===== src/rtl/bcd_serial_adder.sv =====
// rtl/bcd_serial_adder.sv - digit-serial multi-digit BCD adder sequencer
// One digit pair per cycle, LSD first; carry registered between digits.
module bcd_serial_adder #(
  parameter int DIGITS = 4,
  parameter int CW     = $clog2(DIGITS) + 1
) (
  input  logic                  clk,
  input  logic                  rst_n,
  input  logic                  start,
  input  logic [4*DIGITS-1:0]   a,
  input  logic [4*DIGITS-1:0]   b,
  input  logic                  cin,
  output logic                  busy,
  output logic                  done,
  output logic [4*DIGITS-1:0]   sum,
  output logic                  cout,
  output logic                  err
);

  typedef enum logic {IDLE, RUN} state_t;

  state_t              state_q, state_d;
  logic [CW-1:0]       idx_q, idx_d;
  logic                carry_q, carry_d;
  logic [4*DIGITS-1:0] a_q, a_d, b_q, b_d, sum_q, sum_d;
  logic                cout_q, cout_d, err_q, err_d, done_q, done_d;

  logic [3:0] a_dig, b_dig, dig;
  logic [4:0] s;
  logic       c_nx, last;

  // Single-digit BCD add stage on the currently indexed digit pair
  always_comb begin
    a_dig = '0;
    b_dig = '0;
    for (int i = 0; i < DIGITS; i++) begin
      if (idx_q == CW'(i)) begin
        a_dig = a_q[4*i +: 4];
        b_dig = b_q[4*i +: 4];
      end
    end
    s = 5'(a_dig) + 5'(b_dig) + 5'(carry_q);
    if (s >= 5'd10) begin
      dig  = s[3:0] + 4'd6;
      c_nx = 1'b1;
    end else begin
      dig  = s[3:0];
      c_nx = 1'b0;
    end
    last = (idx_q == CW'(DIGITS - 1));
  end

  always_comb begin
    state_d = state_q;
    idx_d   = idx_q;
    carry_d = carry_q;
    a_d     = a_q;
    b_d     = b_q;
    sum_d   = sum_q;
    cout_d  = cout_q;
    err_d   = err_q;
    done_d  = 1'b0;
    case (state_q)
      IDLE: begin
        if (start) begin
          a_d     = a;
          b_d     = b;
          carry_d = cin;
          sum_d   = '0;
          err_d   = 1'b0;
          idx_d   = '0;
          state_d = RUN;
        end
      end
      RUN: begin
        for (int i = 0; i < DIGITS; i++) begin
          if (idx_q == CW'(i)) sum_d[4*i +: 4] = dig;
        end
        carry_d = c_nx;
        if (a_dig > 4'd9 || b_dig > 4'd9) err_d = 1'b1;
        if (last) begin
          cout_d  = c_nx;
          done_d  = 1'b1;
          state_d = IDLE;
        end else begin
          idx_d = idx_q + CW'(1);
        end
      end
      default: state_d = IDLE;
    endcase
  end

  always_ff @(posedge clk or negedge rst_n) begin
    if (!rst_n) begin
      state_q <= IDLE;
      idx_q   <= '0;
      carry_q <= 1'b0;
      a_q     <= '0;
      b_q     <= '0;
      sum_q   <= '0;
      cout_q  <= 1'b0;
      err_q   <= 1'b0;
      done_q  <= 1'b0;
    end else begin
      state_q <= state_d;
      idx_q   <= idx_d;
      carry_q <= carry_d;
      a_q     <= a_d;
      b_q     <= b_d;
      sum_q   <= sum_d;
      cout_q  <= cout_d;
      err_q   <= err_d;
      done_q  <= done_d;
    end
  end

  assign busy = (state_q == RUN);
  assign done = done_q;
  assign sum  = sum_q;
  assign cout = cout_q;
  assign err  = err_q;

endmodule


===== config.mk =====
export PLATFORM = asap7
export DESIGN_NAME = bcd_serial_adder
export DESIGN_NICKNAME = d
export VERILOG_FILES = /design/src/rtl/bcd_serial_adder.sv
export SDC_FILE = /design/constraint.sdc
export NUM_CORES = 1
export LEC_CHECK = 0
export BUFFER_PORTS_ARGS = -buffer_cell BUFx4_ASAP7_75t_R
export CAP_MARGIN = 20
export CORE_UTILIZATION = 46
export CORNER = BC
export CTS_CLUSTER_SIZE = 40
export DETAILED_ROUTE_END_ITERATION = 7
export GPL_TIMING_DRIVEN = 1
export PLACE_DENSITY = 0.65
export REMOVE_ABC_BUFFERS = 1
export SYNTH_ARGS = -nofsm -noshare
export SYNTH_HDL_FRONTEND = slang
export SYNTH_SLANG_ARGS = --single-unit

===== constraint.sdc =====
# times in ps, capacitances in fF
create_clock -name clk -period 830 [get_ports clk]
set_input_delay 166 -clock clk [delete_from_list [all_inputs] [get_ports clk]]
set_output_delay 166 -clock clk [all_outputs]
set_load 1 [all_outputs]

; After elaboration in Yosys (flattened, before gate mapping)
; Cells that the tools add are included.
[op_classes]
n_addsub = 4
order_cmp = 3
n_eq_ne = 10
n_mux = 29
n_bitwise = 1
reduce_logical = 10
[ops]
columns = op, count
row1 = $mux W4, 13
row2 = $pmux W16 S2, 1
row3 = $mux W16, 1
row4 = $reduce_and A2 Y1, 8
row5 = $ne A2 B1 Y1 const B, 5
row6 = $gt A4 B4 Y1 const B, 2
row7 = $mux W1, 8
row8 = $eq A3 B2 Y1 const B, 2
row9 = $mux W3, 2
row10 = $pmux W1 S2, 3
row11 = $pmux W3 S2, 1
row12 = $add A4 B4 Y5, 1
row13 = $add A5 B1 Y5, 1
row14 = $ge A5 B4 Y1 const B, 1
row15 = $add A4 B3 Y4 const B, 1
row16 = $ne A2 B2 Y1 const B, 2
row17 = $add A3 B1 Y3 const B, 1
row18 = $eq A3 B1 Y1 const B, 1
row19 = $logic_not A3 Y1, 1
row20 = $logic_or A1 B1 Y1, 1
row21 = $not A1 Y1, 1
[word_totals]
ff_bits = 56
inputBits = 36
output_inout_bits = 20
elab_cells = 69

; Depth between registers and ports, before layout
; Gate-level depths: netlist (run 1).
[depth]
ltp_word = 11
depth_mapped = 15
depth_no_buf = 12

; Worst setup path after synthesis (run 1)
; No wires, ideal clock.
[synth_timing]
path_type = reg2reg
from = register idx_q[2]
to = register sum_q[10], in the netlist sum[10]
setup_time_ps = 14.9
arrival_time_ps = 349.6
required_time_ps = 815.1
path_slack_ps = 465.5
path_stages_with_launch = 16
n_path_buf = 3
synth_period_minus_slack_ps = 364.5
cell_sequence = DFFASRHQNx1 -> INVx1 -> BUFx3 -> OR3x1 -> BUFx2 -> OAI22x1 -> AO21x1 -> FAx1 -> MAJx2 -> MAJx2 -> FAx1 -> BUFx2 -> OA21x2 -> NOR2x1 -> AND3x1 -> AO221x1
[synth_between]
elab_chain_cells = 11
word_cells_on_any_way = 21
cone_classes = add/sub: 3 / order compare: 1 / eq/ne: 4 / mux: 11 / reduce/logical: 2
[synth_lines]
columns = item, line
row1 = from (decl), 23  ; logic [CW-1:0] idx_q, idx_d;
row2 = from (signal assigned), 106  ; idx_q <= idx_d;
row3 = $logic_not A3 Y1, 37  ; if (idx_q == CW'(i)) begin
row4 = $mux W4 (4 in a row), 37
row5 = $add A4 B4 Y5, 42  ; s = 5'(a_dig) + 5'(b_dig) + 5'(carry_q);
row6 = $add A5 B1 Y5, 42
row7 = $add A4 B3 Y4 or $ge A5 B4 Y1 (tied branches), "44, 43"
row8 = $mux W4, 43  ; if (s >= 5'd10) begin
row9 = $mux W4, 77  ; if (idx_q == CW'(i)) sum_d[4*i +: 4] = dig;
row10 = $pmux W16 S2, 63  ; case (state_q)
row11 = to (signal assigned), 110  ; sum_q <= sum_d;
row12 = to (decl), 25  ; logic [4*DIGITS-1:0] a_q, a_d, b_q, b_d, sum_q, sum_d;
; Several ways; a longest one is shown, not always the timed one. The select of a mux whose other input is x is not followed.
; A chain may end at the register's enable or synchronous reset.

; Worst setup path after layout (run 1)
[layout_timing]
from = register idx_q[1]
to = register sum_q[14], in the netlist sum[14]
; The elaborated chain is that of the path after synthesis.

==> impl_table.tex, run 1 <==
\begin{tabular}{lr}
\hline
Metric & Value \\
\hline
\multicolumn{2}{l}{\textbf{Floorplanning}} \\
\quad Top-level I/O count & 56 \\
\quad Width of the die & $\sim$12 um \\
\quad Die Ht & roughly 12 um \\
\quad Total die area & $\sim$140 um2 \\
\quad \# rows & 35 \\
\quad Starting density of the core & 0.4769 \\
\quad Core region area & a little over 90 um2 \\
\multicolumn{2}{l}{\textbf{Logic synthesis}} \\
\quad Cell type with the highest aggregate area in the netlist & DFFASRHQNx1 \\
\quad Average cell area after synthesis & approximately 0.15 um2 \\
\quad Synth Instances & roughly 290 \\
\quad Top post-synthesis cells by area & DFFASRHQNx1 49\%, AO21x1 7.4\%, NOR2x1 6.4\% \\
\quad Post-synthesis register bit count & 56 \\
\quad Warnings from Yosys & 1 \\
\quad Share of the yosys chip area belonging to registers & 0.4873 \\
\quad Area share of the leading cell type in the synthesized netlist & 0.4873 \\
\quad Netlist Area Pre-Place & 43.57 um2 \\
\quad Count of distinct cell types in the synthesized netlist & 31 \\
\multicolumn{2}{l}{\textbf{Global routing}} \\
\quad Leftover overflow at the end of global routing & 0 \\
\quad Wire length of the first global-routing pass & between 1000 and 1500 um \\
\quad Largest net degree at the start of global routing & 57 \\
\quad Vias in the first global route & 2,819 \\
\quad Total routing resource utilization after global routing & 0.07360 \\
\multicolumn{2}{l}{\textbf{Clocking}} \\
\quad Clock-pin slew of the registers on the worst-case setup and hold paths & $\sim$37 ps \\
\quad Clock insertion delay at the later pin of the skew report & roughly 45 ps \\
\quad CTS buffer count & 5 \\
\quad Post-CTS repair timing setup buffer count & 0 \\
\quad TritonCTS clock tree & done \\
\quad Clock tree sinks & 56 \\
\quad Number of resized instances in the post-cts repair step & 0 \\
\quad Cts-stage hold buffer count & 0 \\
\quad CTS H-tree lvls & 2 \\
\quad CTS Buffer Depth & 2 \\
\quad Root Buffer Master & BUFx2 \\
\multicolumn{2}{l}{\textbf{Routing}} \\
\quad TritonRoute pass-1 iters & 2 \\
\quad DRC violation count after routing & 0 \\
\quad Routed wire length per instance & approximately 1.8 um \\
\quad Iteration-0 DRC Markers & 86 \\
\quad Final WL & roughly 810 um \\
\quad Number of vias after detailed routing & 2,889 \\
\quad Highest metal layer with signal wires & M5 \\
\quad Length of routed M3 wiring & between 300 and 400 um \\
\quad DR WL M4 & 65 um \\
\quad Wire length the detailed router placed on M2 & about 320 um \\
\quad Remaining antenna violation count & 0 \\
\quad Via-per-instance ratio & roughly 6.3 \\
\multicolumn{2}{l}{\textbf{STA}} \\
\quad Post-Route Setup TNS & 0 ps \\
\quad Final worst path period need & about 460 ps \\
\quad Fin Clk Skew & about 5 ps \\
\quad Max transition margin & 0.3511 \\
\quad Pin slew with the least headroom to its limit & slightly above 200 ps \\
\quad Hold Violations, Final & 0 \\
\quad Number of setup violations in the final report & 0 \\
\quad Final slew viol count & 0 \\
\quad Setup repair after global routing missed its margin & false \\
\quad Max Clock Freq & $\sim$2200 MHz \\
\quad Period Utilization, post-route & 0.5554 \\
\multicolumn{2}{l}{\textbf{Placed design}} \\
\quad Routability congestion estimate & 0.5439 \\
\quad I/O Buffers & 55 \\
\quad Post-detail-place hpwl & slightly above 600 um \\
\multicolumn{2}{l}{\textbf{Layout}} \\
\quad Nets & 427 \\
\quad Filler Cell Count & approximately 530 \\
\quad Total area of sequential cells & between 20 and 25 um2 \\
\quad Area Growth Syn to Fin & 21.18\% \\
\quad Combined area of the multi-input logic cells & 18.98 um2 \\
\quad Ratio of cells with drive above 1 in the final layout & 0.2622 \\
\quad Post-route core utilization & 0.5780 \\
\quad Diode count & 0 \\
\multicolumn{2}{l}{\textbf{Setup path}} \\
\quad Critical path endpoint category & register \\
\quad Top fanout value on the critical path & 12 \\
\quad Data arrival time of the critical path & approximately 490 ps \\
\quad Setup crit start kind & register \\
\quad Required arrival time at the worst endpoint & 861 ps \\
\quad Type of the setup path with the least slack & reg2reg \\
\quad Register-to-register path setup slack & roughly 370 ps \\
\multicolumn{2}{l}{\textbf{Status}} \\
\quad Result of the run & finished clean \\
\multicolumn{2}{l}{\textbf{Hold path}} \\
\quad Worst hold path class & reg2reg \\
\multicolumn{2}{l}{\textbf{Run}} \\
\quad Max\_cap viols & 0 \\
\hline
\end{tabular}
metrics by stage:
stage / hold WS [ps] / cell area (um2) / setup WS [ps] / cells
floorplan: 37.25 / 44.21 / 408.2 / 326
global placement: 38.46 / 51.86 / 380.7 / 451
detailed placement: 38.97 / 51.86 / 374.5 / 451
CTS: 38.28 / 52.79 / 365.6 / 459
global route: 39.91 / 52.79 / 349.9 / 459
finish: 37.86 / 52.79 / 369.0 / 459
Yosys cell counts, drive strengths merged:
master and number:
DFFASRHQN 56, XOR2 2, OA22 4, AND3 14
FA 3, AOI22 2, AO221 8, OA211 4
OA21 11, OR4 1, XNOR2 2, AO21 37
OA222 2, NOR2 32, AOI221 1, AOI211 3
BUF 21, OAI22 10, AND5 1, MAJ 2
AOI21 1, TIEHI 1, OAI21 6, OR3 9
NAND2 12, AND2 9, OR2 4, INV 34
layout make-up:
type | instances | area share
clock buffer | 7 | 0.01574
timing repair buffer | 55 | 0.1063
tap | 70 | 0.03866
multi-input combinational | 180 | 0.3596
sequential | 56 | 0.4021
clock inverter | 1 | 0.001933
tie | 56 | 0.04640
inverter | 34 | 0.02927
worst paths after layout:
path,startpoint,end,depth (start not counted)
max,idx_q[1],sum[14],12
min,cout,cout,1
max reg2reg,idx_q[1],sum[14],12
max in group asynchronous,rst_n,err,1
min reg2reg,cout,cout,1
min in group asynchronous,rst_n,done,1
cell families after synthesis:
logic type / after synthesis / share of synthesized area
compound gates: 89 / 0.2346
simple gates: 82 / 0.1657
xor+xnor: 4 / 0.01539
buf+inv: 55 / 0.07597
other cells: 1 / 0.001004
fa+ha+maj: 5 / 0.02008
flops: 56 / 0.4873
flip-flops by register name (all words and copies together) (netlist names):
name / flops
sum: 16
cout: 1
done: 1
idx_q: 3
a_q: 16
busy: 1
err: 1
carry_q: 1
b_q: 16
critical path: stages (launching register included):
cell and delay [ps]:
DFFASRHQNx1 78, INVx1 22, OR3x1 48, OA222x2 37, INVx1 10, FAx1 17, MAJx2 24, MAJx2 21
FAx1 102, OA21x2 39, NOR2x1 14, AND3x1 20, AO221x1 15
placed cells by master (no fill, tap or decap), types with 3 or more instances in the layout:
| master | count |
|---|---|
| OR2x2 | 4 |
| INVx1 | 33 |
| TIEHIx1 | 56 |
| AND3x1 | 14 |
| BUFx2 | 5 |
| OA21x2 | 11 |
| BUFx4 | 55 |
| OAI22x1 | 10 |
| FAx1 | 3 |
| NOR2x1 | 32 |
| OA22x2 | 4 |
| AOI211x1 | 3 |
| OAI21x1 | 6 |
| AO221x1 | 8 |
| OA211x2 | 4 |
| NAND2x1 | 12 |
| AO21x1 | 37 |
| DFFASRHQNx1 | 56 |
| AND2x2 | 9 |
| OR3x1 | 9 |
metal layers:
metal | vias up | track usage
M6 | 0 | 0
M4 | 27 | 0.02675
M1 | 1111 | -
M5 | 0 | 0.01795
M7 | - | 0
M3 | 124 | 0.1523
M2 | 1627 | 0.1624
Power of run 1 is left out: the tool's default activity adds up to more than one toggle a clock period on the data nets, which glitch-free logic cannot reach.
==> run 2, diff against run 1 <==
--- a/config.mk
+++ b/config.mk
@@ -5,6 +5,7 @@
 export SDC_FILE = /design/constraint.sdc
 export NUM_CORES = 1
 export LEC_CHECK = 0
+export ABC_AREA = 1
 export BUFFER_PORTS_ARGS = -buffer_cell BUFx4_ASAP7_75t_R
 export CAP_MARGIN = 20
 export CORE_UTILIZATION = 46
@@ -12,7 +13,7 @@
 export CTS_CLUSTER_SIZE = 40
 export DETAILED_ROUTE_END_ITERATION = 7
 export GPL_TIMING_DRIVEN = 1
-export PLACE_DENSITY = 0.65
+export PLACE_DENSITY = 0.67
 export REMOVE_ABC_BUFFERS = 1
 export SYNTH_ARGS = -nofsm -noshare
 export SYNTH_HDL_FRONTEND = slang
==> constraint.sdc (replaced) <==
# times in ps, capacitances in fF
create_clock -name clk -period 400 [get_ports clk]
set_input_delay 80 -clock clk [delete_from_list [all_inputs] [get_ports clk]]
set_output_delay 80 -clock clk [all_outputs]
set_load 1 [all_outputs]
==> run 2 against run 1 <==
Net effect: first-iteration DRC count down 4.7%; worst setup slack worse by 350 ps; clock skew down 0.34 ps; via count up 5.5%; worst hold slack better by 2.7 ps; synthesized cell count up 15%; register-to-register slack worse by 350 ps; critical endpoint is now sum[1]; clock-buffer cell count up 1; synthesized area up 4.8%.
==> impl_table.tex, run 2 <==
\begin{tabular}{lr}
\hline
Metric & Value \\
\hline
\multicolumn{2}{l}{\textbf{Status}} \\
\quad Result of the run & finished clean \\
\multicolumn{2}{l}{\textbf{Logic synthesis}} \\
\quad Synth Instances & 335 (+15\%) \\
\quad Predominant post-synthesis flop cell & DFFASRHQNx1 \\
\quad Leading post-synthesis cells by instance count & 64 x INVx1, 56 x DFFASRHQNx1, 46 x AO21x1 \\
\quad Warnings from Yosys & 1 (unchanged) \\
\quad Netlist Area Pre-Place & 45.65 um2 (+4.8\%) \\
\quad Post-synthesis register bit count & 56 (unchanged) \\
\quad Most frequent cell after synthesis & INVx1 \\
\quad Share of flip-flops with an asynchronous set or reset & 1.000 (unchanged) \\
\quad Area share of the leading cell type in the synthesized netlist & 0.4650 (-0.02226) \\
\quad Average cell area after synthesis & 0.1363 um2 (-8.7\%) \\
\quad Cell type with the highest aggregate area in the netlist & DFFASRHQNx1 \\
\quad Top post-synthesis cells by area & DFFASRHQNx1 47\%, AO21x1 8.8\%, NOR2x1 6.5\% \\
\quad Count of distinct cell types in the synthesized netlist & 27 (-13\%) \\
\quad Share of the yosys chip area belonging to registers & 0.4650 (-0.02226) \\
\multicolumn{2}{l}{\textbf{STA}} \\
\quad Pin slew with the least headroom to its limit & 112.6 ps (-95.04 ps) \\
\quad Max Clock Freq & 2624 MHz (+21\%) \\
\quad Final worst path period need & 381.1 ps (-79.94 ps) \\
\quad Number of setup violations in the final report & 0 (unchanged) \\
\quad Period Utilization, post-route & 0.9526 (+0.3972) \\
\quad Fin Clk Skew & 4.649 ps (-0.3354 ps) \\
\quad Hold Violations, Final & 0 (unchanged) \\
\quad Max transition margin & 0.6481 (+0.2970) \\
\quad Final slew viol count & 0 (unchanged) \\
\quad Setup repair after global routing missed its margin & false \\
\quad Post-Route Setup TNS & 0 ps (unchanged) \\
\multicolumn{2}{l}{\textbf{Clocking}} \\
\quad Cts-stage hold buffer count & 0 (unchanged) \\
\quad Post-CTS repair timing setup buffer count & 0 (unchanged) \\
\quad Clock tree sinks & 56 (unchanged) \\
\quad CTS Buffer Depth & 2 (unchanged) \\
\quad TritonCTS clock tree & done \\
\quad CTS H-tree lvls & 2 (unchanged) \\
\quad Root Buffer Master & BUFx2 \\
\quad Clock-pin slew of the registers on the worst-case setup and hold paths & 36 ps (about the same) \\
\quad Number of resized instances in the post-cts repair step & 0 (unchanged) \\
\quad Clock insertion delay at the later pin of the skew report & 43 ps (-2 ps) \\
\quad CTS buffer count & 5 (unchanged) \\
\multicolumn{2}{l}{\textbf{Hold path}} \\
\quad Worst hold path class & reg2reg \\
\quad Cells on Worst Hold Path & 1 (unchanged) \\
\multicolumn{2}{l}{\textbf{Layout}} \\
\quad Ratio of cells with drive above 1 in the final layout & 0.2304 (-0.03179) \\
\quad Most frequent standard cell in the layout excluding fill and tap cells & INVx1 \\
\quad Area Growth Syn to Fin & 23.51\% \\
\quad Diode count & 0 (unchanged) \\
\quad Non-filler cells, final & 519 (+13\%) \\
\quad Commonest cells after routing, fill and taps aside & 64 x INVx1, 56 x DFFASRHQNx1, 56 x TIEHIx1 \\
\quad Nets & 485 (+14\%) \\
\multicolumn{2}{l}{\textbf{Placed design}} \\
\quad I/O Buffers & 55 (unchanged) \\
\quad Post-detail-place hpwl & 641.9 um (+4.5\%) \\
\quad Placed cells & 507 (+12\%) \\
\quad Routability congestion estimate & 0.5434 (about the same) \\
\multicolumn{2}{l}{\textbf{Routing}} \\
\quad Routed wire length per instance & 1.601 um (-8.8\%) \\
\quad Final WL & 831 um (+3.1\%) \\
\quad TritonRoute pass-1 iters & 4 (+2) \\
\quad Number of vias after detailed routing & 3,047 (+5.5\%) \\
\quad Via-per-instance ratio & 5.871 (-6.7\%) \\
\quad Remaining antenna violation count & 0 (unchanged) \\
\quad DRC violation count after routing & 0 (unchanged) \\
\quad Iteration-0 DRC Markers & 82 (-4.7\%) \\
\multicolumn{2}{l}{\textbf{Global routing}} \\
\quad Vias in the first global route & 3,061 (+8.6\%) \\
\quad Wire length of the first global-routing pass & 1357 um (+2.3\%) \\
\quad Total routing resource utilization after global routing & 0.07436 (+0.0007603) \\
\quad Leftover overflow at the end of global routing & 0 (unchanged) \\
\quad Largest net degree at the start of global routing & 57 (unchanged) \\
\multicolumn{2}{l}{\textbf{Setup path}} \\
\quad Type of the setup path with the least slack & reg2reg \\
\quad Critical path endpoint category & register \\
\quad Worst reg-to-reg path cell count & 14 (+2) \\
\quad Top fanout value on the critical path & 5 (-7) \\
\quad Data arrival time of the critical path & 411 ps (-81 ps) \\
\quad Required arrival time at the worst endpoint & 430 ps (-431 ps) \\
\quad Setup crit start kind & register \\
\multicolumn{2}{l}{\textbf{Floorplanning}} \\
\quad Total die area & 143.1 um2 (+4.0\%) \\
\quad \# rows & 36 (+2.9\%) \\
\quad Core region area & 96.05 um2 (+5.2\%) \\
\quad Top-level I/O count & 56 (unchanged) \\
\quad Die Ht & 11.96 um (+2.0\%) \\
\quad Width of the die & 11.96 um (+2.0\%) \\
\quad Starting density of the core & 0.4753 (-0.001675) \\
\multicolumn{2}{l}{\textbf{Run}} \\
\quad Max\_cap viols & 0 (unchanged) \\
\hline
\end{tabular}
[run 2: worst max-delay path, stage by stage, from the launching register on]
cell and delay (ps):
DFFASRHQNx1 54, BUFx6f 20, BUFx3 18, NAND3x1 24
INVx1 18, AO221x1 30, FAx1 24, INVx1 18
AOI21x1 11, AO21x1 19, FAx1 56, OAI21x1 27
AOI21x1 14, OAI21x1 17, OAI21x1 14
[run 2: cell type report]
cell class	count	area [um2]
Fill cell	546	39.67
Sequential cell	56	21.23
Multi-Input combinational cell	195	19.99
Timing Repair Buffer	64	6.576
Inverter	68	3.033
Tie cell	56	2.449
Tap cell	72	2.100
Clock buffer	8	1.006
[run 2: worst paths after layout]
kind                       endpoint  slack, ps      from
setup / recovery             sum[1]         19  idx_q[2]
hold reg to reg                 err         41       err
hold / removal                  err         41       err
setup reg to reg             sum[1]         19  idx_q[2]
max in group asynchronous   b_q[13]        321     rst_n
min in group asynchronous   b_q[12]         42     rst_n
[run 2: cell families after synthesis]
logic type / synth area share
compound gates: 0.1814
simple gates: 0.2431
fa+ha+maj: 0.01341
other cells: 0.0009582
flops: 0.4650
buf+inv: 0.09614
[run 2: layer usage]
layer  vias to the layer above  global-route usage  routed length, um  part of all wire
M5                           0             0.01817                 30             0.036
M6                           0                   0                  0                 0
M1                        1219                   -                  -                 -
M2                        1679              0.1608                302              0.36
M7                           -                   0                  0                 0
M3                         112              0.1609                438              0.53
M4                          37             0.02243                 59             0.071
[run 2: through the flow]
stage                       util  hold slack [ps]  cell area (um2)  setup WS, ps
after floorplan                -            38.30            46.70         19.66
after global placement    0.5710            40.06            54.85         24.42
after detailed placement  0.5710            40.09            54.85         17.35
after CTS                 0.5815            40.07            55.86         6.491
after global routing      0.5870            41.69            56.38         3.772
final                     0.5870            40.51            56.38         18.94
Power of run 2 is left out for the same reason.
==> run 3, diff against run 2 <==
--- a/config.mk
+++ b/config.mk
@@ -5,7 +5,6 @@
 export SDC_FILE = /design/constraint.sdc
 export NUM_CORES = 1
 export LEC_CHECK = 0
-export ABC_AREA = 1
 export BUFFER_PORTS_ARGS = -buffer_cell BUFx4_ASAP7_75t_R
 export CAP_MARGIN = 20
 export CORE_UTILIZATION = 46
==> run 3 against run 2 <==
Net effect: highest routed layer unchanged; largest cell class unchanged; sequential cell count stayed put; utilization is 0.073 points higher; register-to-register slack better by 2 ps; critical path depth is 1 lower; sequential share of layout area is 1.9 points higher; design area is 4.8% lower; cell count is 9.1% lower; first-iteration DRC count is 1.2% lower; clock skew is 1.6 ps higher; critical endpoint unchanged; via count is 4.9% lower; clock-buffer cell count is 2 lower; maximum frequency is 0.65% higher.
==> impl_table.tex, run 3 (same netlist as run 1, synthesis figures left out) <==
\begin{tabular}{lr}
\hline
Metric & Value \\
\hline
\multicolumn{2}{l}{\textbf{Status}} \\
\quad Result of the run & finished clean \\
\multicolumn{2}{l}{\textbf{Clocking}} \\
\quad TritonCTS clock tree & done \\
\quad Root Buffer Master & BUFx2 \\
\quad Number of resized instances in the post-cts repair step & 0 (unchanged) \\
\quad Cts-stage hold buffer count & 0 (unchanged) \\
\quad Clock-pin slew of the registers on the worst-case setup and hold paths & 40 ps (+3 ps) \\
\quad CTS buffer count & 5 (unchanged) \\
\quad CTS Buffer Depth & 2 (unchanged) \\
\quad CTS H-tree lvls & 2 (unchanged) \\
\quad Clock insertion delay at the later pin of the skew report & 45 ps (+3 ps) \\
\quad Post-CTS repair timing setup buffer count & 2 (+2) \\
\quad Clock tree sinks & 56 (unchanged) \\
\multicolumn{2}{l}{\textbf{Layout}} \\
\quad Area Growth Syn to Fin & 23.23\% \\
\quad Diode count & 0 (unchanged) \\
\quad Ratio of cells with drive above 1 in the final layout & 0.2861 (+0.05564) \\
\quad Commonest cells after routing, fill and taps aside & 56 x DFFASRHQNx1, 56 x TIEHIx1, 55 x BUFx4 \\
\quad Nets & 440 (-9.3\%) \\
\quad Cell area after layout & 53.68 um2 (-4.8\%) \\
\multicolumn{2}{l}{\textbf{STA}} \\
\quad Pin slew with the least headroom to its limit & 128.6 ps (+16.03 ps) \\
\quad Setup slack of the critical path after layout & 21.42 ps (+2.476 ps) \\
\quad Hold Violations, Final & 0 (unchanged) \\
\quad Final slew viol count & 0 (unchanged) \\
\quad Max transition margin & 0.5980 (-0.05009) \\
\quad Post-Route Setup TNS & 0 ps (unchanged) \\
\quad Fin Clk Skew & 6.233 ps (+1.584 ps) \\
\quad Number of setup violations in the final report & 0 (unchanged) \\
\quad Final worst path period need & 378.6 ps (-2.476 ps) \\
\quad Period Utilization, post-route & 0.9465 (-0.006191) \\
\quad Max Clock Freq & 2641 MHz (+0.65\%) \\
\quad Setup repair after global routing missed its margin & false \\
\multicolumn{2}{l}{\textbf{Global routing}} \\
\quad Leftover overflow at the end of global routing & 0 (unchanged) \\
\quad Vias in the first global route & 2,825 (-7.7\%) \\
\quad Wire length of the first global-routing pass & 1326 um (-2.3\%) \\
\quad Largest net degree at the start of global routing & 57 (unchanged) \\
\quad Total routing resource utilization after global routing & 0.07303 (-0.001334) \\
\multicolumn{2}{l}{\textbf{Routing}} \\
\quad Final WL & 785 um (-5.5\%) \\
\quad Number of vias after detailed routing & 2,899 (-4.9\%) \\
\quad Iteration-0 DRC Markers & 81 (-1.2\%) \\
\quad TritonRoute pass-1 iters & 3 (-1) \\
\quad Remaining antenna violation count & 0 (unchanged) \\
\quad Routed wire length per instance & 1.663 um (+3.9\%) \\
\quad Via-per-instance ratio & 6.142 (+4.6\%) \\
\quad DRC violation count after routing & 0 (unchanged) \\
\multicolumn{2}{l}{\textbf{Setup path}} \\
\quad Top fanout value on the critical path & 7 (+2) \\
\quad Setup crit start kind & register \\
\quad Data arrival time of the critical path & 408 ps (-2 ps) \\
\quad Type of the setup path with the least slack & reg2reg \\
\quad Critical path endpoint category & register \\
\quad Required arrival time at the worst endpoint & 430 ps (about the same) \\
\multicolumn{2}{l}{\textbf{Floorplanning}} \\
\quad \# rows & 35 (-2.8\%) \\
\quad Top-level I/O count & 56 (unchanged) \\
\quad Total die area & 137.6 um2 (-3.8\%) \\
\quad Die Ht & 11.73 um (-1.9\%) \\
\quad Width of the die & 11.73 um (-1.9\%) \\
\quad Core region area & 91.34 um2 (-4.9\%) \\
\quad Starting density of the core & 0.4769 (+0.001675) \\
\multicolumn{2}{l}{\textbf{Placed design}} \\
\quad Pre-CTS setup slack & -11.22 ps (-28.57 ps) \\
\quad Post-detail-place hpwl & 614.8 um (-4.2\%) \\
\quad Routability congestion estimate & 0.5284 (-2.8\%) \\
\quad I/O Buffers & 55 (unchanged) \\
\quad Standard cell area after detailed placement & 52.88 um2 (-3.6\%) \\
\multicolumn{2}{l}{\textbf{Run}} \\
\quad Max\_cap viols & 0 (unchanged) \\
\multicolumn{2}{l}{\textbf{Hold path}} \\
\quad Worst hold path class & reg2reg \\
\hline
\end{tabular}
==> run 3: cell count changes in the layout (fill, tap and decap cells not counted), sizes merged, moves of 10 or more <==
cell   delta
INV      -32
NAND2    -13
AND3     -12
AOI21    -11
OA21     +10
==> run 3: layout make-up <==
cell class | instances | area (um2)
fill | 517 | 37.66
sequential | 56 | 21.23
multi-input combinational | 180 | 18.98
timing repair buffer | 68 | 6.809
tie | 56 | 2.449
tap | 70 | 2.041
inverter | 34 | 1.545
clock buffer | 6 | 0.4374
clock inverter | 2 | 0.1895
==> run 3: metal layers <==
metal	vias to the layer above	wire (um)	global-route usage	share of wire
M1	1138	-	-	-
M2	1598	304	0.1659	0.39
M3	131	388	0.1489	0.49
M4	32	62	0.02293	0.079
M5	0	29	0.01917	0.037
M6	0	0	0	0
M7	-	0	0	0
==> run 3: per-stage QoR <==
stage | hold slack, ps | std cells | util
3_3_place_gp | 38.63 | 462 | 0.5789
5_1_grt | 39.58 | 472 | 0.5877
6_report | 37.98 | 472 | 0.5877
3_5_place_dp | 38.79 | 462 | 0.5789
4_1_cts | 38.20 | 472 | 0.5877
2_1_floorplan | 37.25 | 326 | -
==> run 3: worst paths after layout <==
check | startpoint | end | slack [ps] | cells after the start
max | idx_q[0] | sum[1] | 21 | 13
min | cout | cout | 38 | 1
max reg2reg | idx_q[0] | sum[1] | 21 | 13
min reg2reg | cout | cout | 38 | 1
max in group asynchronous | rst_n | sum[12] | 322 | 1
min in group asynchronous | rst_n | a_q[11] | 44 | 1
==> run 3: critical path: stages (launching register included) <==
cell         delay (ps)
DFFASRHQNx1          70
BUFx3                25
NAND2x1              11
OR2x2                17
OA222x2              24
INVx1                 8
FAx1                 19
MAJx2                23
MAJx2                19
FAx1                 54
BUFx3                22
AND3x1               19
AOI221x1             32
OAI22x1              17
Power of run 3 is left out for the same reason.
